### config.mk
export PLATFORM = ihp-sg13g2
export DESIGN_NAME = lcd_timing_gen_flat
export DESIGN_NICKNAME = d
export VERILOG_FILES = /design/src/rtl/lcd_timing_pkg.sv /design/src/rtl/lcd_timing_gen_if.sv /design/src/rtl/lcd_pwr_seq.sv /design/src/rtl/lcd_timing_gen.sv /design/src/flat_wrapper.sv
export SDC_FILE = /design/constraint.sdc
export NUM_CORES = 1
export LEC_CHECK = 0
export BUFFER_PORTS_ARGS = -buffer_cell sg13g2_buf_2
export CAP_MARGIN = 5
export CELL_PAD_IN_SITES_DETAIL_PLACEMENT = 0
export CELL_PAD_IN_SITES_GLOBAL_PLACEMENT = 2
export CORE_ASPECT_RATIO = 1.5
export CORE_UTILIZATION = 31
export DETAILED_ROUTE_END_ITERATION = 12
export PLACE_DENSITY_LB_ADDON = 0.1
export SETUP_SLACK_MARGIN = 0.3
export SLEW_MARGIN = 40
export SYNTH_ARGS = -nofsm -noshare
export SYNTH_HDL_FRONTEND = slang
export SYNTH_HIERARCHICAL = 1
export SYNTH_SLANG_ARGS = --single-unit
### constraint.sdc
create_clock -name lcd_pclk -period 2.9 [get_ports lcd_pclk]
set_clock_uncertainty 0.1 [all_clocks]
set_input_delay 0 -clock lcd_pclk [delete_from_list [all_inputs] [get_ports lcd_pclk]]
set_output_delay 0 -clock lcd_pclk [all_outputs]
set_load 0.02 [all_outputs]
### src/rtl/lcd_timing_pkg.sv
// Shared types and constants for the LCD timing generator: power-sequence states,
// colour-bar palette and the default ALIENTEK 4.3" panel timing.
package lcd_timing_pkg;

  typedef enum logic [1:0] {
    PS_RST  = 2'd0,
    PS_WAKE = 2'd1,
    PS_RUN  = 2'd2
  } pwr_state_e;

  localparam logic [15:0] COL_WHITE   = 16'hFFFF;
  localparam logic [15:0] COL_YELLOW  = 16'hFFE0;
  localparam logic [15:0] COL_CYAN    = 16'h07FF;
  localparam logic [15:0] COL_GREEN   = 16'h07E0;
  localparam logic [15:0] COL_MAGENTA = 16'hF81F;
  localparam logic [15:0] COL_RED     = 16'hF800;
  localparam logic [15:0] COL_BLUE    = 16'h001F;
  localparam logic [15:0] COL_BLACK   = 16'h0000;

  localparam int unsigned ATK43_H_SYNC  = 41;
  localparam int unsigned ATK43_H_BACK  = 2;
  localparam int unsigned ATK43_H_DISP  = 480;
  localparam int unsigned ATK43_H_FRONT = 2;
  localparam int unsigned ATK43_V_SYNC  = 10;
  localparam int unsigned ATK43_V_BACK  = 2;
  localparam int unsigned ATK43_V_DISP  = 272;
  localparam int unsigned ATK43_V_FRONT = 2;
  localparam int unsigned ATK43_PWR_DLY = 1000;

  function automatic logic [15:0] bar_color(input logic [2:0] idx);
    case (idx)
      3'd0:    bar_color = COL_WHITE;
      3'd1:    bar_color = COL_YELLOW;
      3'd2:    bar_color = COL_CYAN;
      3'd3:    bar_color = COL_GREEN;
      3'd4:    bar_color = COL_MAGENTA;
      3'd5:    bar_color = COL_RED;
      3'd6:    bar_color = COL_BLUE;
      default: bar_color = COL_BLACK;
    endcase
  endfunction

endpackage

### src/rtl/lcd_timing_gen_if.sv
// Pixel-request bus between the timing generator (master) and the frame-buffer
// reader (slave); pixel_data returns one cycle after data_req.
interface lcd_timing_gen_if #(
  parameter int CW = 11
);
  logic [15:0]   pixel_data;
  logic          data_req;
  logic [CW-1:0] pixel_x;
  logic [CW-1:0] pixel_y;
  logic          frame_start;
  logic [CW-1:0] h_res;
  logic [CW-1:0] v_res;

  modport master (
    input  pixel_data,
    output data_req, pixel_x, pixel_y, frame_start, h_res, v_res
  );

  modport slave (
    output pixel_data,
    input  data_req, pixel_x, pixel_y, frame_start, h_res, v_res
  );
endinterface

### src/rtl/lcd_pwr_seq.sv
// Panel power sequencer: hold panel in reset, release reset, then enable backlight
// and scanning; each of the first two steps lasts PWR_DLY clocks.
module lcd_pwr_seq
  import lcd_timing_pkg::*;
#(
  parameter int unsigned PWR_DLY = ATK43_PWR_DLY
) (
  input  logic clk,
  input  logic rst_n,
  output logic run,
  output logic lcd_rst,
  output logic lcd_bl
);

  localparam int DW = (PWR_DLY > 1) ? $clog2(PWR_DLY) : 1;
  localparam logic [DW-1:0] CNT_LAST = DW'(PWR_DLY - 1);

  pwr_state_e    state_q, state_d;
  logic [DW-1:0] cnt_q, cnt_d;

  // NOTE: state registers use non-blocking assignments so every flop samples pre-edge values.
  always_ff @(posedge clk or negedge rst_n) begin
    if (!rst_n) begin
      state_q <= PS_RST;
      cnt_q   <= '0;
    end else begin
      state_q <= state_d;
      cnt_q   <= cnt_d;
    end
  end

  // NOTE: defaults first so no path through the case leaves a signal unassigned (no latches).
  always_comb begin
    state_d = state_q;
    cnt_d   = cnt_q;
    case (state_q)
      PS_RST, PS_WAKE: begin
        if (cnt_q == CNT_LAST) begin
          cnt_d   = '0;
          state_d = (state_q == PS_RST) ? PS_WAKE : PS_RUN;
        end else begin
          cnt_d = cnt_q + DW'(1);
        end
      end
      PS_RUN:  cnt_d = '0;
      default: state_d = PS_RST;
    endcase
  end

  assign run     = (state_q == PS_RUN);
  assign lcd_rst = (state_q != PS_RST);
  assign lcd_bl  = (state_q == PS_RUN);

endmodule

### src/rtl/lcd_timing_gen.sv
// RGB-interface LCD timing generator with power sequencing and a one-cycle-latency
// pixel request bus. Define LCD_TEST_PATTERN_EN to replace pixel_data with 8 colour bars.
module lcd_timing_gen
  import lcd_timing_pkg::*;
#(
  parameter int unsigned H_SYNC  = ATK43_H_SYNC,
  parameter int unsigned H_BACK  = ATK43_H_BACK,
  parameter int unsigned H_DISP  = ATK43_H_DISP,
  parameter int unsigned H_FRONT = ATK43_H_FRONT,
  parameter int unsigned V_SYNC  = ATK43_V_SYNC,
  parameter int unsigned V_BACK  = ATK43_V_BACK,
  parameter int unsigned V_DISP  = ATK43_V_DISP,
  parameter int unsigned V_FRONT = ATK43_V_FRONT,
  parameter bit          HS_POL  = 1'b0,
  parameter bit          VS_POL  = 1'b0,
  parameter int          CW      = 11,
  parameter int unsigned PWR_DLY = ATK43_PWR_DLY
) (
  input  logic                    lcd_pclk,
  input  logic                    sys_rst,
  lcd_timing_gen_if.master        bus,
  output logic                    lcd_de,
  output logic                    lcd_hs,
  output logic                    lcd_vs,
  output logic                    lcd_clk,
  output logic [15:0]             lcd_rgb,
  output logic                    lcd_rst,
  output logic                    lcd_bl
);

  localparam logic [CW-1:0] H_SYNC_C = CW'(H_SYNC);
  localparam logic [CW-1:0] H_ACT0   = CW'(H_SYNC + H_BACK);
  localparam logic [CW-1:0] H_ACT1   = CW'(H_SYNC + H_BACK + H_DISP);
  localparam logic [CW-1:0] H_LAST   = CW'(H_SYNC + H_BACK + H_DISP + H_FRONT - 1);
  localparam logic [CW-1:0] V_SYNC_C = CW'(V_SYNC);
  localparam logic [CW-1:0] V_ACT0   = CW'(V_SYNC + V_BACK);
  localparam logic [CW-1:0] V_ACT1   = CW'(V_SYNC + V_BACK + V_DISP);
  localparam logic [CW-1:0] V_LAST   = CW'(V_SYNC + V_BACK + V_DISP + V_FRONT - 1);

  logic          run;
  logic [CW-1:0] h_cnt_q, h_cnt_d, v_cnt_q, v_cnt_d;
  logic          lcd_de_q, lcd_hs_q, lcd_vs_q;
  logic          data_req;

  lcd_pwr_seq #(.PWR_DLY(PWR_DLY)) u_pwr_seq (
    .clk     (lcd_pclk),
    .rst_n   (sys_rst),
    .run     (run),
    .lcd_rst (lcd_rst),
    .lcd_bl  (lcd_bl)
  );

  // Counters are forced to the frame origin whenever the panel is not running.
  always_comb begin
    h_cnt_d = '0;
    v_cnt_d = '0;
    if (run) begin
      if (h_cnt_q == H_LAST) begin
        v_cnt_d = (v_cnt_q == V_LAST) ? '0 : v_cnt_q + CW'(1);
      end else begin
        h_cnt_d = h_cnt_q + CW'(1);
        v_cnt_d = v_cnt_q;
      end
    end
  end

  assign data_req = run
                 && (h_cnt_q >= H_ACT0) && (h_cnt_q < H_ACT1)
                 && (v_cnt_q >= V_ACT0) && (v_cnt_q < V_ACT1);

  always_ff @(posedge lcd_pclk or negedge sys_rst) begin
    if (!sys_rst) begin
      h_cnt_q  <= '0;
      v_cnt_q  <= '0;
      lcd_de_q <= 1'b0;
      lcd_hs_q <= !HS_POL;
      lcd_vs_q <= !VS_POL;
    end else begin
      h_cnt_q  <= h_cnt_d;
      v_cnt_q  <= v_cnt_d;
      lcd_de_q <= data_req;
      lcd_hs_q <= (run && (h_cnt_q < H_SYNC_C)) ? HS_POL : !HS_POL;
      lcd_vs_q <= (run && (v_cnt_q < V_SYNC_C)) ? VS_POL : !VS_POL;
    end
  end

  assign bus.data_req    = data_req;
  assign bus.pixel_x     = data_req ? (h_cnt_q - H_ACT0) : '0;
  assign bus.pixel_y     = data_req ? (v_cnt_q - V_ACT0) : '0;
  assign bus.frame_start = run && (h_cnt_q == '0) && (v_cnt_q == '0);
  assign bus.h_res       = CW'(H_DISP);
  assign bus.v_res       = CW'(V_DISP);

  assign lcd_de  = lcd_de_q;
  assign lcd_hs  = lcd_hs_q;
  assign lcd_vs  = lcd_vs_q;
  assign lcd_clk = lcd_pclk;

`ifdef LCD_TEST_PATTERN_EN
  // The bar shown is chosen by the column requested on the previous cycle.
  localparam logic [CW-1:0] BAR_W = (H_DISP >= 8) ? CW'(H_DISP / 8) : CW'(1);

  logic [CW-1:0] pat_x_q;
  logic [CW-1:0] bar_q;
  logic [2:0]    bar_idx;

  always_ff @(posedge lcd_pclk or negedge sys_rst) begin
    if (!sys_rst) pat_x_q <= '0;
    else          pat_x_q <= bus.pixel_x;
  end

  assign bar_q   = pat_x_q / BAR_W;
  assign bar_idx = (bar_q > CW'(7)) ? 3'd7 : bar_q[2:0];
  assign lcd_rgb = lcd_de_q ? bar_color(bar_idx) : 16'h0000;
`else
  assign lcd_rgb = lcd_de_q ? bus.pixel_data : 16'h0000;
`endif

endmodule

### src/flat_wrapper.sv
// flat-port wrapper written by rule: the top's interface ports become plain ports
module lcd_timing_gen_flat import lcd_timing_pkg::*;
#(
  parameter int unsigned H_SYNC  = ATK43_H_SYNC,
  parameter int unsigned H_BACK  = ATK43_H_BACK,
  parameter int unsigned H_DISP  = ATK43_H_DISP,
  parameter int unsigned H_FRONT = ATK43_H_FRONT,
  parameter int unsigned V_SYNC  = ATK43_V_SYNC,
  parameter int unsigned V_BACK  = ATK43_V_BACK,
  parameter int unsigned V_DISP  = ATK43_V_DISP,
  parameter int unsigned V_FRONT = ATK43_V_FRONT,
  parameter bit          HS_POL  = 1'b0,
  parameter bit          VS_POL  = 1'b0,
  parameter int          CW      = 11,
  parameter int unsigned PWR_DLY = ATK43_PWR_DLY
)
  (lcd_pclk, sys_rst, lcd_de, lcd_hs, lcd_vs, lcd_clk, lcd_rgb, lcd_rst, lcd_bl, bus_pixel_data, bus_data_req, bus_pixel_x, bus_pixel_y, bus_frame_start, bus_h_res, bus_v_res);
  lcd_timing_gen_if #(.CW(CW)) bus_i ();
  input  logic lcd_pclk;
  input  logic sys_rst;
  output logic lcd_de;
  output logic lcd_hs;
  output logic lcd_vs;
  output logic lcd_clk;
  output logic [15:0] lcd_rgb;
  output logic lcd_rst;
  output logic lcd_bl;
  input wire logic [$bits(bus_i.pixel_data)-1:0] bus_pixel_data;
  output wire logic [$bits(bus_i.data_req)-1:0] bus_data_req;
  output wire logic [$bits(bus_i.pixel_x)-1:0] bus_pixel_x;
  output wire logic [$bits(bus_i.pixel_y)-1:0] bus_pixel_y;
  output wire logic [$bits(bus_i.frame_start)-1:0] bus_frame_start;
  output wire logic [$bits(bus_i.h_res)-1:0] bus_h_res;
  output wire logic [$bits(bus_i.v_res)-1:0] bus_v_res;
  assign bus_i.pixel_data = bus_pixel_data;
  assign bus_data_req = bus_i.data_req;
  assign bus_pixel_x = bus_i.pixel_x;
  assign bus_pixel_y = bus_i.pixel_y;
  assign bus_frame_start = bus_i.frame_start;
  assign bus_h_res = bus_i.h_res;
  assign bus_v_res = bus_i.v_res;
  lcd_timing_gen #(.H_SYNC(H_SYNC), .H_BACK(H_BACK), .H_DISP(H_DISP), .H_FRONT(H_FRONT), .V_SYNC(V_SYNC), .V_BACK(V_BACK), .V_DISP(V_DISP), .V_FRONT(V_FRONT), .HS_POL(HS_POL), .VS_POL(VS_POL), .CW(CW), .PWR_DLY(PWR_DLY)) u_core (.lcd_pclk(lcd_pclk), .sys_rst(sys_rst), .bus(bus_i), .lcd_de(lcd_de), .lcd_hs(lcd_hs), .lcd_vs(lcd_vs), .lcd_clk(lcd_clk), .lcd_rgb(lcd_rgb), .lcd_rst(lcd_rst), .lcd_bl(lcd_bl));
endmodule
# == Word-level counts from Yosys, hierarchy flattened ==
# Cells that the tools add are included.
# word_totals
mem_bits_rw,0
wordCells,56
output_inout_bits,68
latch_bits,0
mem_bits_ro,0
memories,0
reg_bits,37
# op_classes
eq_ne,7
mux,15
n_shift,0
div_mod_pow,0
n_reduce_logical,15
order_cmp,6
n_bitwise,1
n_addsub,5
n_mul,0
# ops
cell,n
11-bit two-way mux,7
"11-bit by 1-bit adder with 11-bit output, second input constant",2
11-bit zero test,2
10-bit case mux with 2 select lines,1
16-bit two-way mux,1
"11-bit by 10-bit == test with 1-bit output, second input constant",1
"11-bit by 9-bit == test with 1-bit output, second input constant",1
"11-bit by 4-bit >= comparator with 1-bit output, second input constant",1
"11-bit by 6-bit >= comparator with 1-bit output, second input constant",1
"11-bit by 10-bit < comparator with 1-bit output, second input constant",1
"11-bit by 4-bit < comparator with 1-bit output, second input constant",1
"11-bit by 6-bit < comparator with 1-bit output, second input constant",1
"11-bit by 9-bit < comparator with 1-bit output, second input constant",1
"11-bit by 4-bit subtractor with 11-bit output, second input constant",1
"11-bit by 6-bit subtractor with 11-bit output, second input constant",1
"10-bit by 1-bit adder with 10-bit output, second input constant",1
"10-bit == test, second input constant",1
10-bit two-way mux,1
1-bit logical AND,8
2-bit two-way mux,2
"2-bit inequality test, second input constant",2
2-bit case mux with 2 select lines,1
2-bit nonzero test,2
"2-bit by 1-bit == test with 1-bit output, second input constant",1
6 further kinds,7

# == Logic depth before layout (Yosys ltp) ==
# Gate-level depths: netlist of run 1.
# depth
ltp_word,6
ltp_mapped,8

# == Modules after synthesis ==
# Netlist of run 1, hierarchy kept.
# modules_own_cells
module,area_each_um2,cells_each,seq_area_each_um2,instances
lcd_timing_gen,3423.7,259,1224.7,1
lcd_pwr_seq,1170.2,74,587.9,1

==> results.md, run 1 <==
| Metric | This run | Unit |
|:---|:---|:---|
| Slowest stage cell on the critical path | nand3b_1 | - |
| Internal power | 933 | uW |
| WP buf/inv | 2 | - |
| Number of synthesized register bits | 37 | - |
| Crit Path Category | reg2out | - |
| Outcome | completed | - |
| Placed cell count | 393 | - |
| Boundary Pins | 86 | - |
| CTS tree | built | - |
| Combinational Power Share | 0.028 | - |
| CTS Root Buffer Type | buf_8 | - |
| Die width | 134 | um |
| 1st-iter DRT viols | 136 | - |
| Maximum buffer depth of the clock tree | 2 | - |
| Full die area | 24700 | um^2 |
| Setup repair after global routing missed its margin | false | - |
| Cell type contributing the most total cell area after synthesis | dfrbpq_1 | - |
| Number of clock buffers inserted by TritonCTS | 9 | - |
| DR pass1 iterations | 4 | - |
| Synth-to-layout area growth | 15.5 | % |
| Filler cell count in the final layout | 997 | - |
| Shortest period the worst path allows | 1840 | ps |
| Peak ir drop on the vdd network | 1.59 | mV |
| Post-route setup TNS | 0 | ps |
| Area of the core region | 14600 | um^2 |
| Worst setup EP type | primary output | - |
| WL per Instance | 27.4 | um |
| Max layer used | Metal4 | - |
| Routed length on Metal4 | 146 | um |
| Endpoint of the worst hold path | lcd_rgb[14] | - |
| Register-to-register path setup slack | 1400 | ps |
| Net Switching | 183 | uW |
| Vertical die dimension | 184 | um |
| Count of endpoints failing hold in the final timing report | 0 | - |
| Proportion of total power due to net switching | 0.164 | - |
| Final weighted congestion of routability-driven global placement | 0.453 | - |
| Synth Cell Area | 4590 | um^2 |
| Number of pins exceeding their max-slew limit in the final report | 0 | - |
| Total Wirelength | 11100 | um |
| Power per standard cell area | 210 | nW/um^2 |
| Mean Syn Cell Area | 13.8 | um^2 |
| Worst slew slack as a fraction of its limit | 0.855 | - |
| Layout Cells excl Fill | 406 | - |
| Reg2Reg Depth | 6 | - |
| Ys Warns | 5 | - |
| All-Layer GR Usage | 0.0634 | - |
| HP Start | bus_pixel_data[14] | - |
| Port bufs | 59 | - |
| Most area-consuming cells after synthesis | dfrbpq_1, xnor2_1, nor2_1 | - |
| Proportion of power drawn by flip-flops and latches | 0.614 | - |
| Final nets | 423 | - |
| Worst hold stages | 3 | - |
| Period Utilization, post-route | 0.634 | - |
| Number of distinct standard cells referenced by the synthesized netlist | 37 | - |
| Gate family responsible for the most delay along the worst path | simple AND/OR/NAND/NOR gates | - |
| Post-synthesis instance total | 333 | - |
| Share of the synthesized area in the top cell type | 0.395 | - |
| Detail-routed via count per cell | 5.80 | - |
| Portion of total power attributed to the clock network | 0.358 | - |
| Total congestion overflow | 0 | - |
| Overall power | 1120 | uW |
| Capture point of the worst reg-to-reg path | u_core/v_cnt_q[10]$_DFFE_PN0P_ | - |
| Initial standard-cell utilization of the core | 0.315 | - |
| Tightest hold margin | 110 | ps |
| DR vias | 2354 | - |
| Antenna violations before repair | 0 | - |
| Sequential cell area fraction in the yosys report | 0.395 | - |
| Reg2Reg Launch Point | u_core/v_cnt_q[2]$_DFFE_PN0P_ | - |
| Class of the worst hold path | in2out | - |
| Metal3 routed WL | 4140 | um |
| Max stage delay on crit path | 290 | ps |
| Site row count | 39 | - |
| Number of antenna repair diodes | 0 | - |
| First-pass GRT wire length | 17000 | um |
| Fraction of layout instances using a drive strength above 1 | 0.182 | - |
| Pin count of the biggest net entering global routing | 9 | - |
| CP required | 2800 | ps |
| Maximum clock rate | 544 | MHz |
| Total DRC errors in the routed layout | 0 | - |
| Static Leak | 0.592 | uW |
| CP startpoint kind | flip-flop | - |
| Count of H-tree levels built during CTS | 3 | - |
| Number of maximum-capacitance constraint violations | 0 | - |
| Final core area utilization | 0.364 | - |
| Clock slew at reported path FFs | 30 | ps |
| Number of tap instances | 0 | - |
| Final setup viols | 0 | - |
| Data arrival time at the worst-slack endpoint | 1740 | ps |
| Max-fanout violation count | 0 | - |
| Post-DP HPWL | 9030 | um |
| Wire length on Metal2 | 6820 | um |
| Vias in the first global route | 2340 | - |
| Clock insertion delay at the later pin of the skew report | 180 | ps |
| Critical-path cell list | nand2_1 -> a21o_1 -> a21oi_1 -> nand3b_1 -> buf_1 -> nor2_1 -> buf_2 | - |
| Measured slew at the worst slew-check pin | 363 | ps |
| Antenna viol nets, final | 0 | - |
| Largest fanout of any net on the critical path | 8 | - |
==> cell usage after synthesis <==
master and n:
buf_1 34, buf_8 1, nand2b_1 5, nand2_1 23, a21oi_1 16, xor2_1 5, or4_1 2, mux2_1 1
nand4_1 8, tielo 1, nor3_1 12, or2_1 2, o21ai_1 23, and2_1 25, or3_2 1, tiehi 1
nand2_2 1, and3_1 3, and4_1 2, buf_4 2, nand3_1 19, a21o_1 1, nor2b_1 3, or3_1 2
a221oi_1 1, nand3b_1 2, nor2_1 39, dfrbpq_1 37, a22oi_1 6, buf_16 1, nor4_2 1, xnor2_1 20
inv_1 16, buf_2 4, or2_2 1, nor4_1 10, nor2_2 2
==> sequential cells by signal, summed over array words and instances, names as in the netlist <==
register and cells:
u_core/lcd_hs 1, u_core/lcd_vs 1, u_core/h_cnt_q 11, u_core/u_pwr_seq/cnt_q 10, u_core/lcd_de 1, u_core/u_pwr_seq/state_q 2, u_core/v_cnt_q 11
==> power groups by stage <==
stage / Combinational [uW] / Clock (uW) / Sequential [uW]
final: 31.0 / 400 / 685
after global routing: 34.3 / 430 / 685
after CTS: 29.4 / 408 / 685
after detailed placement: 28.5 / 16.9 / 691
after global placement: 28.5 / 16.9 / 691
after floorplan: 19.9 / 14.1 / 692
==> routing by layer <==
metal / GRT usage / vias to the layer above
Metal1: - / 1246
Metal2: 0.182 / 1086
Metal3: 0.0828 / 22
Metal4: 0 / 0
Metal5: 0 / -
==> how the worst max path moves through the flow <==
stage / start / endpoint / slack (ps) / cells past startpoint
detailed placement: u_core/v_cnt_q[5]$_DFFE_PN0P_ / bus_pixel_y[7] / 1230 / 7
floorplan: lcd_pclk / lcd_clk / 1260 / 1
global route: u_core/u_pwr_seq/state_q[1]$_DFFE_PN0P_ / bus_pixel_y[7] / 820 / 8
global placement: u_core/h_cnt_q[0]$_DFF_PN0_ / bus_pixel_y[4] / 1270 / 7
finish: u_core/h_cnt_q[0]$_DFF_PN0_ / bus_pixel_y[7] / 1060 / 7
CTS: u_core/v_cnt_q[5]$_DFFE_PN0P_ / bus_pixel_y[7] / 1020 / 7
==> cells in the final DEF (no fill, tap or decap), types with 2 or more instances in the layout <==
cell / n
buf_2: 59
nor2_1: 39
dfrbpq_1: 37
and2_1: 25
nand2_1: 23
o21ai_1: 23
buf_1: 20
xnor2_1: 20
tielo: 20
nand3_1: 19
inv_1: 18
a21oi_1: 16
nor3_1: 12
nor4_1: 10
buf_8: 9
nand4_1: 8
a22oi_1: 6
tiehi: 6
nand2b_1: 5
xor2_1: 5
nor2b_1: 3
and3_1: 3
and4_1: 2
nor2_2: 2
nand3b_1: 2
or3_1: 2
or2_1: 2
or4_1: 2
==> stage by stage <==
step                setup slack (ps)  cell area, um^2
detailed placement              1230             5060
finish                          1060             5310
floorplan                       1260             4770
global placement                1270             5060
global route                     824             5310
CTS                             1020             5310
==> worst reg2reg max path: cells and delay by family, from the launching register on <==
| family | cells | stage delay [ps] |
|---|---|---|
| buf+inv | 1 | 180 |
| compound gates | 1 | 70 |
| simple gates | 4 | 810 |
| flops | 1 | 220 |
==> final cells by class <==
type                    instances  area (um^2)  area share
clock buffers                  11          229      0.0431
multi-input cells             236         2300       0.433
inverters                      16         87.1      0.0164
tie cells                      26          189      0.0356
repair buffers                 78          680       0.128
flip-flops and latches         37         1810       0.342
clock inverters                 2         10.9     0.00205
==> cell families (layout without fill, tap and decap cells) <==
kind of cell / after synthesis / after routing / synth area share
buf+inv: 58 / 107 / 0.102
simple gates: 163 / 163 / 0.320
compound gates: 47 / 47 / 0.0971
xor+xnor: 25 / 25 / 0.0790
mux: 1 / 1 / 0.00395
flops: 37 / 37 / 0.395
other cells: 2 / 26 / 0.00316
==> timing repair <==
action | in CTS | in global routing
setup buffers | 0 | 0
hold endpoints to repair | 2 | 0
endpoints found under the setup margin | 0 | 0
resized for setup | 0 | 0
hold buffers | 1 | 0
Note: power is estimated with default switching activity, not from simulation.
==> run 2, diff against run 1 <==
ABC_AREA = 1   (was not set)
clock period = 1.9 ns   (was 2.9 ns; I/O delays follow)
==> run 2 against run 1 <==
Cell count up 11%. Die area down 0.86%. Core utilization up 1.7 points. Setup slack worse by 600 ps. Combinational power up 52%. First-iteration DRC count down 42%. Routed wire length down 8.5%. Synthesized cell count up 10%. Via count down 1.7%. Non-clock buffer count down 1. Clock power up 53%. Sequential share of layout area down 0.47 points. Critical path type unchanged. Critical endpoint is now bus_pixel_x[5]. Largest cell class unchanged.
==> results.md, run 2 <==
| Metric | This run | Unit |
|:---|:---|:---|
| Detail-routed via count per cell | 5.16 | - |
| Max-fanout violation count | 0 | - |
| Cell type contributing the most total cell area after synthesis | dfrbpq_1 | - |
| All-Layer GR Usage | 0.0599 | - |
| Final weighted congestion of routability-driven global placement | 0.469 | - |
| Post-synthesis instance total | 367 | - |
| Compound-cell area share of the yosys netlist | 0.0511 | - |
| Tightest hold margin | 106 | ps |
| DR pass1 iterations | 4 | - |
| Final nets | 466 | - |
| Mean Syn Cell Area | 12.4 | um^2 |
| DR vias | 2315 | - |
| Worst setup EP type | primary output | - |
| Pin count of the biggest net entering global routing | 9 | - |
| Filler cell count in the final layout | 983 | - |
| Most instantiated cells after synthesis | inv_1, nand2_1, nor2_1 | - |
| Setup repair after global routing missed its margin | false | - |
| Number of distinct standard cells referenced by the synthesized netlist | 28 | - |
| Outcome | completed | - |
| Slowest stage cell on the critical path | dfrbpq_1 | - |
| Total congestion overflow | 0 | - |
| Number of tap instances | 0 | - |
| Critical-path cell list | inv_1 -> nor3_1 -> nand2_1 -> nand2_1 -> nor2_1 -> nand3_1 -> buf_4 -> buf_1 -> nor2_1 -> buf_2 | - |
| Maximum buffer depth of the clock tree | 2 | - |
| CTS tree | built | - |
| Maximum clock rate | 693 | MHz |
| Clock insertion delay at the later pin of the skew report | 180 | ps |
| Number of antenna repair diodes | 0 | - |
| Most common cell after layout, fill and taps aside | buf_2 | - |
| Final setup viols | 0 | - |
| Layout Cells excl Fill | 449 | - |
| Antenna viol nets, final | 0 | - |
| Number of maximum-capacitance constraint violations | 0 | - |
| Full die area | 24500 | um^2 |
| First-pass GRT wire length | 16100 | um |
| Combinational family with the most area after synthesis | simple AND/OR/NAND/NOR gates | - |
| Cell with the most instances after synthesis | inv_1 | - |
| Final core area utilization | 0.382 | - |
| Number of pins exceeding their max-slew limit in the final report | 0 | - |
| Die width | 134 | um |
| Class of the worst hold path | in2out | - |
| Simple-gate share of the synthesized area | 0.375 | - |
| 1st-iter DRT viols | 79 | - |
| Registers with the highest flip-flop counts | u_core/h_cnt_q: 11 flops, u_core/v_cnt_q: 11 flops, u_core/u_pwr_seq/cnt_q: 10 flops | - |
| Power per standard cell area | 316 | nW/um^2 |
| Boundary Pins | 86 | - |
| Synthesized-area fraction occupied by xor and xnor cells | 0.0383 | - |
| Most area-consuming cells after synthesis | dfrbpq_1, nand2_1, nor2_1 | - |
| Clock slew at reported path FFs | 30 | ps |
| Site row count | 38 | - |
| Crit Path Category | reg2out | - |
| Area of the core region | 14100 | um^2 |
| Number of clock buffers inserted by TritonCTS | 9 | - |
| Static Leak | 0.556 | uW |
| Largest fanout of any net on the critical path | 6 | - |
| Initial standard-cell utilization of the core | 0.321 | - |
| Antenna violations before repair | 0 | - |
| Measured slew at the worst slew-check pin | 210 | ps |
| Synth Cell Area | 4540 | um^2 |
| Post-DP HPWL | 8370 | um |
| Max stage delay on crit path | 230 | ps |
| Most used cells in the layout excluding fill and tap cells | buf_2, inv_1, nand2_1 | - |
| Port bufs | 59 | - |
| Fraction of layout instances using a drive strength above 1 | 0.263 | - |
| Post-synth top flop | dfrbpq_1 | - |
| Vertical die dimension | 183 | um |
| Total Wirelength | 10200 | um |
| CTS Root Buffer Type | buf_8 | - |
| Placed cell count | 432 | - |
| Count of H-tree levels built during CTS | 3 | - |
| Shortest period the worst path allows | 1440 | ps |
| Synth-to-layout area growth | 18.7 | % |
| Data arrival time at the worst-slack endpoint | 1340 | ps |
| Vias in the first global route | 2396 | - |
| Worst slew slack as a fraction of its limit | 0.916 | - |
| CP startpoint kind | flip-flop | - |
| Count of endpoints failing hold in the final timing report | 0 | - |
| Overall power | 1700 | uW |
| Period Utilization, post-route | 0.759 | - |
| Portion of netlist area occupied by mux cells | 0 | - |
| Number of synthesized register bits | 37 | - |
| WP buf/inv | 4 | - |
| CP required | 1800 | ps |
| WL per Instance | 22.6 | um |
| Sequential cell area fraction in the yosys report | 0.399 | - |
| Share of the synthesized area in the top cell type | 0.399 | - |
| Gate family responsible for the most delay along the worst path | buffers and inverters | - |
| Post-route setup TNS | 0 | ps |
| Ys Warns | 5 | - |
| Peak ir drop on the vdd network | 4.65 | mV |
| Total DRC errors in the routed layout | 0 | - |
run 2: repair_timing:
action / CTS / global route
hold buffers: 1 / 0
endpoints found under the setup margin: 20 / 20
setup buffers: 3 / 1
pin swaps: 1 / 2
endpoints found under the hold margin: 6 / 0
gates resized for setup: 1 / 3
run 2: worst min-delay path, stage by stage:
cell     delay (ps)
buf_2            60
nand2_1          30
inv_1            30
buf_2            90
run 2: final timing paths:
kind	from	end	slack, ps	cells past startpoint
worst min register to register	u_core/u_pwr_seq/cnt_q[9]$_DFFE_PN0P_	u_core/u_pwr_seq/cnt_q[9]$_DFFE_PN0P_	190	2
min in group asynchronous	sys_rst	u_core/h_cnt_q[5]$_DFF_PN0_	340	2
max in group asynchronous	sys_rst	u_core/v_cnt_q[3]$_DFFE_PN0P_	860	4
worst min-delay path	bus_pixel_data[13]	lcd_rgb[13]	110	4
worst max register to register	u_core/u_pwr_seq/state_q[1]$_DFFE_PN0P_	u_core/v_cnt_q[1]$_DFFE_PN0P_	540	8
worst max-delay path	u_core/v_cnt_q[8]$_DFFE_PN0P_	bus_pixel_x[5]	460	10
run 2: power by group:
part           internal (uW)  switching, uW
Sequential              1050              0
Clock                    367            244
Combinational           11.3           35.8
run 2: kinds of logic (layout without fill, tap and decap cells):
| logic type | Yosys count | in the layout |
|---|---|---|
| simple gates | 196 | 196 |
| buf+inv | 95 | 153 |
| flops | 37 | 37 |
| compound gates | 25 | 25 |
| xor+xnor | 12 | 12 |
| other cells | 2 | 26 |
run 2: routing by layer:
| layer | global-route usage | routed length [um] | up-vias |
|---|---|---|---|
| Metal2 | 0.163 | 5780 | 1019 |
| Metal4 | 0 | 125 | 0 |
| Metal5 | 0 | 0 | - |
| Metal3 | 0.0848 | 4270 | 27 |
| Metal1 | - | - | 1269 |
run 2: per-stage QoR:
stage | cell area, um^2 | setup WS (ps)
floorplan | 4720 | 374
CTS | 5380 | 359
detailed placement | 5100 | 242
global placement | 5100 | 323
global route | 5390 | 304
finish | 5390 | 458
run 2: area by class of cell:
cell class                 count  area, um^2  share of cell area
clock buffer                  11         229              0.0424
clock inverter                 2        10.9             0.00202
inverter                      63         352              0.0653
multi-input combinational    233        2110               0.392
sequential                    37        1820               0.337
tie                           26         189              0.0350
timing repair buffer          77         684               0.127
==> run 3, diff against run 2 <==
CORE_UTILIZATION = 28   (was 31)
clock period = 1.2 ns   (was 1.9 ns; I/O delays follow)
==> run 3 against run 2 <==
The flow now finishes with violations (negative setup slack). Sequential power is 58% higher. Sequential cell count stayed put. Setup slack got worse by 570 ps. Die area is 8.2% higher.
==> results.md, run 3 (synthesized netlist as in run 2, its figures left out) <==
| Metric | This run | Unit |
|:---|:---|:---|
| CTS Root Buffer Type | buf_8 | - |
| Worst setup slack after placement | -24.1 | ps |
| Registers with the highest flip-flop counts | u_core/h_cnt_q: 11 flops, u_core/v_cnt_q: 11 flops, u_core/u_pwr_seq/cnt_q: 10 flops | - |
| DR pass1 iterations | 4 | - |
| Maximum clock rate | 765 | MHz |
| Number of pins exceeding their max-slew limit in the final report | 0 | - |
| Violated checks | negative setup slack | - |
| Post-route setup TNS | -2030 | ps |
| Max-fanout violation count | 0 | - |
| Overall power | 3170 | uW |
| Area of the core region | 15700 | um^2 |
| Worst slew slack as a fraction of its limit | 0.900 | - |
| Final nets | 558 | - |
| Maximum buffer depth of the clock tree | 2 | - |
| Clock insertion delay at the later pin of the skew report | 240 | ps |
| Die width | 139 | um |
| Final setup viols | 32 | - |
| Total Wirelength | 11700 | um |
| Largest fanout of any net on the critical path | 8 | - |
| Max stage delay on crit path | 190 | ps |
| Initial standard-cell utilization of the core | 0.290 | - |
| Slowest stage cell on the critical path | dfrbpq_1 | - |
| Setup repair after global routing missed its margin | true | - |
| Detail-routed via count per cell | 4.84 | - |
| Data arrival time at the worst-slack endpoint | 1210 | ps |
| 1st-iter DRT viols | 102 | - |
| Most used cells in the layout excluding fill and tap cells | buf_1, buf_2, inv_1 | - |
| Antenna violations before repair | 0 | - |
| Number of antenna repair diodes | 0 | - |
| Site row count | 40 | - |
| Critical-path cell list | nor2_2 -> nand2_2 -> buf_1 -> buf_2 -> nor3_1 -> nor2_1 -> nand3_1 -> buf_4 -> buf_16 -> buf_1 -> nor2_2 -> buf_2 | - |
| Vias in the first global route | 2656 | - |
| Final Worst Setup Slack | -108 | ps |
| Max layer used | Metal4 | - |
| Placed cell count | 470 | - |
| CTS tree | built | - |
| Port bufs | 59 | - |
| Total congestion overflow | 0 | - |
| Number of clock buffers inserted by TritonCTS | 9 | - |
| Power per standard cell area | 456 | nW/um^2 |
| Layout Cells excl Fill | 544 | - |
| Count of endpoints failing hold in the final timing report | 0 | - |
| Boundary Pins | 86 | - |
| Class of the worst hold path | in2async | - |
| Pin count of the biggest net entering global routing | 9 | - |
| Fraction of layout instances using a drive strength above 1 | 0.381 | - |
| Post-DP HPWL | 9010 | um |
| Wire length on Metal2 | 7130 | um |
| Number of tap instances | 0 | - |
| Crit Path Category | reg2out | - |
| Most common cell after layout, fill and taps aside | buf_1 | - |
| Total DRC errors in the routed layout | 0 | - |
| Outcome | finished with violations | - |
| Period Utilization, post-route | 1.09 | - |
| Shortest period the worst path allows | 1310 | ps |
| Final core area utilization | 0.444 | - |
| Number of maximum-capacitance constraint violations | 0 | - |
| Static Leak | 0.582 | uW |
| Worst setup EP type | primary output | - |
| Routed length on Metal4 | 88 | um |
| CP required | 1100 | ps |
| All-Layer GR Usage | 0.0600 | - |
| Clock slew at reported path FFs | 30 | ps |
| First-pass GRT wire length | 17500 | um |
| Final weighted congestion of routability-driven global placement | 0.494 | - |
| WL per Instance | 21.6 | um |
| Count of H-tree levels built during CTS | 3 | - |
| Vertical die dimension | 191 | um |
| Measured slew at the worst slew-check pin | 250 | ps |
| Full die area | 26600 | um^2 |
| Metal3 routed WL | 4510 | um |
| Peak ir drop on the vdd network | 39.6 | mV |
| CP startpoint kind | flip-flop | - |
| Antenna viol nets, final | 0 | - |
| DR vias | 2632 | - |
| Synth-to-layout area growth | 53.0 | % |
==> run 3: worst paths after layout <==
kind | start | end | slack (ps) | depth (start not counted)
min in group lcd_pclk | bus_pixel_data[14] | lcd_rgb[14] | 100 | 4
setup / recovery | u_core/h_cnt_q[4]$_DFF_PN0_ | bus_pixel_y[8] | -110 | 12
setup reg to reg | u_core/h_cnt_q[4]$_DFF_PN0_ | u_core/v_cnt_q[0]$_DFFE_PN0P_ | -60 | 11
max in group asynchronous | sys_rst | u_core/lcd_hs$_DFF_PN1_ | 630 | 2
hold / removal | sys_rst | u_core/u_pwr_seq/cnt_q[9]$_DFFE_PN0P_ | 30 | 2
hold reg to reg | u_core/u_pwr_seq/cnt_q[6]$_DFFE_PN0P_ | u_core/u_pwr_seq/cnt_q[7]$_DFFE_PN0P_ | 160 | 2
==> run 3: metal layers <==
| metal | up-vias | track usage |
|---|---|---|
| Metal3 | 32 | 0.0847 |
| Metal1 | 1463 | - |
| Metal2 | 1137 | 0.166 |
| Metal4 | 0 | 0 |
| Metal5 | - | 0 |
==> run 3: repair_timing <==
action | 4_1_cts | 5_1_grt
resized for setup | 73 | 37
endpoints found under the hold margin | 2 | 0
pin swaps | 22 | 21
endpoints found under the setup margin | 64 | 65
hold buffers | 1 | 0
setup buffers | 30 | 28
==> run 3: cell type report <==
| class | instances | area (um^2) |
|---|---|---|
| Multi-Input combinational cell | 233 | 2300 |
| Inverter | 63 | 410 |
| Sequential cell | 37 | 1840 |
| Clock buffer | 16 | 383 |
| Timing Repair Buffer | 167 | 1820 |
| Fill cell | 1040 | 8720 |
| Clock inverter | 2 | 10.9 |
| Tie cell | 26 | 189 |
==> run 3: through the flow <==
stage	area (um^2)	hold WS, ps
global route	6950	29.3
finish	6950	26.5
CTS	6440	18.7
global placement	5480	-23.9
floorplan	4800	-13.4
detailed placement	5480	-23.9
==> run 3: where the power goes <==
group | internal [uW] | switching (uW)
Combinational | 21.5 | 57.8
Sequential | 1660 | 0
Clock | 966 | 466
Total | 2650 | 524
==> run 3: critical path, delay by kind of cell, from the launching register on <==
family,cells,cell delay [ps]
buf+inv,6,500
simple gates,6,370
flops,1,190
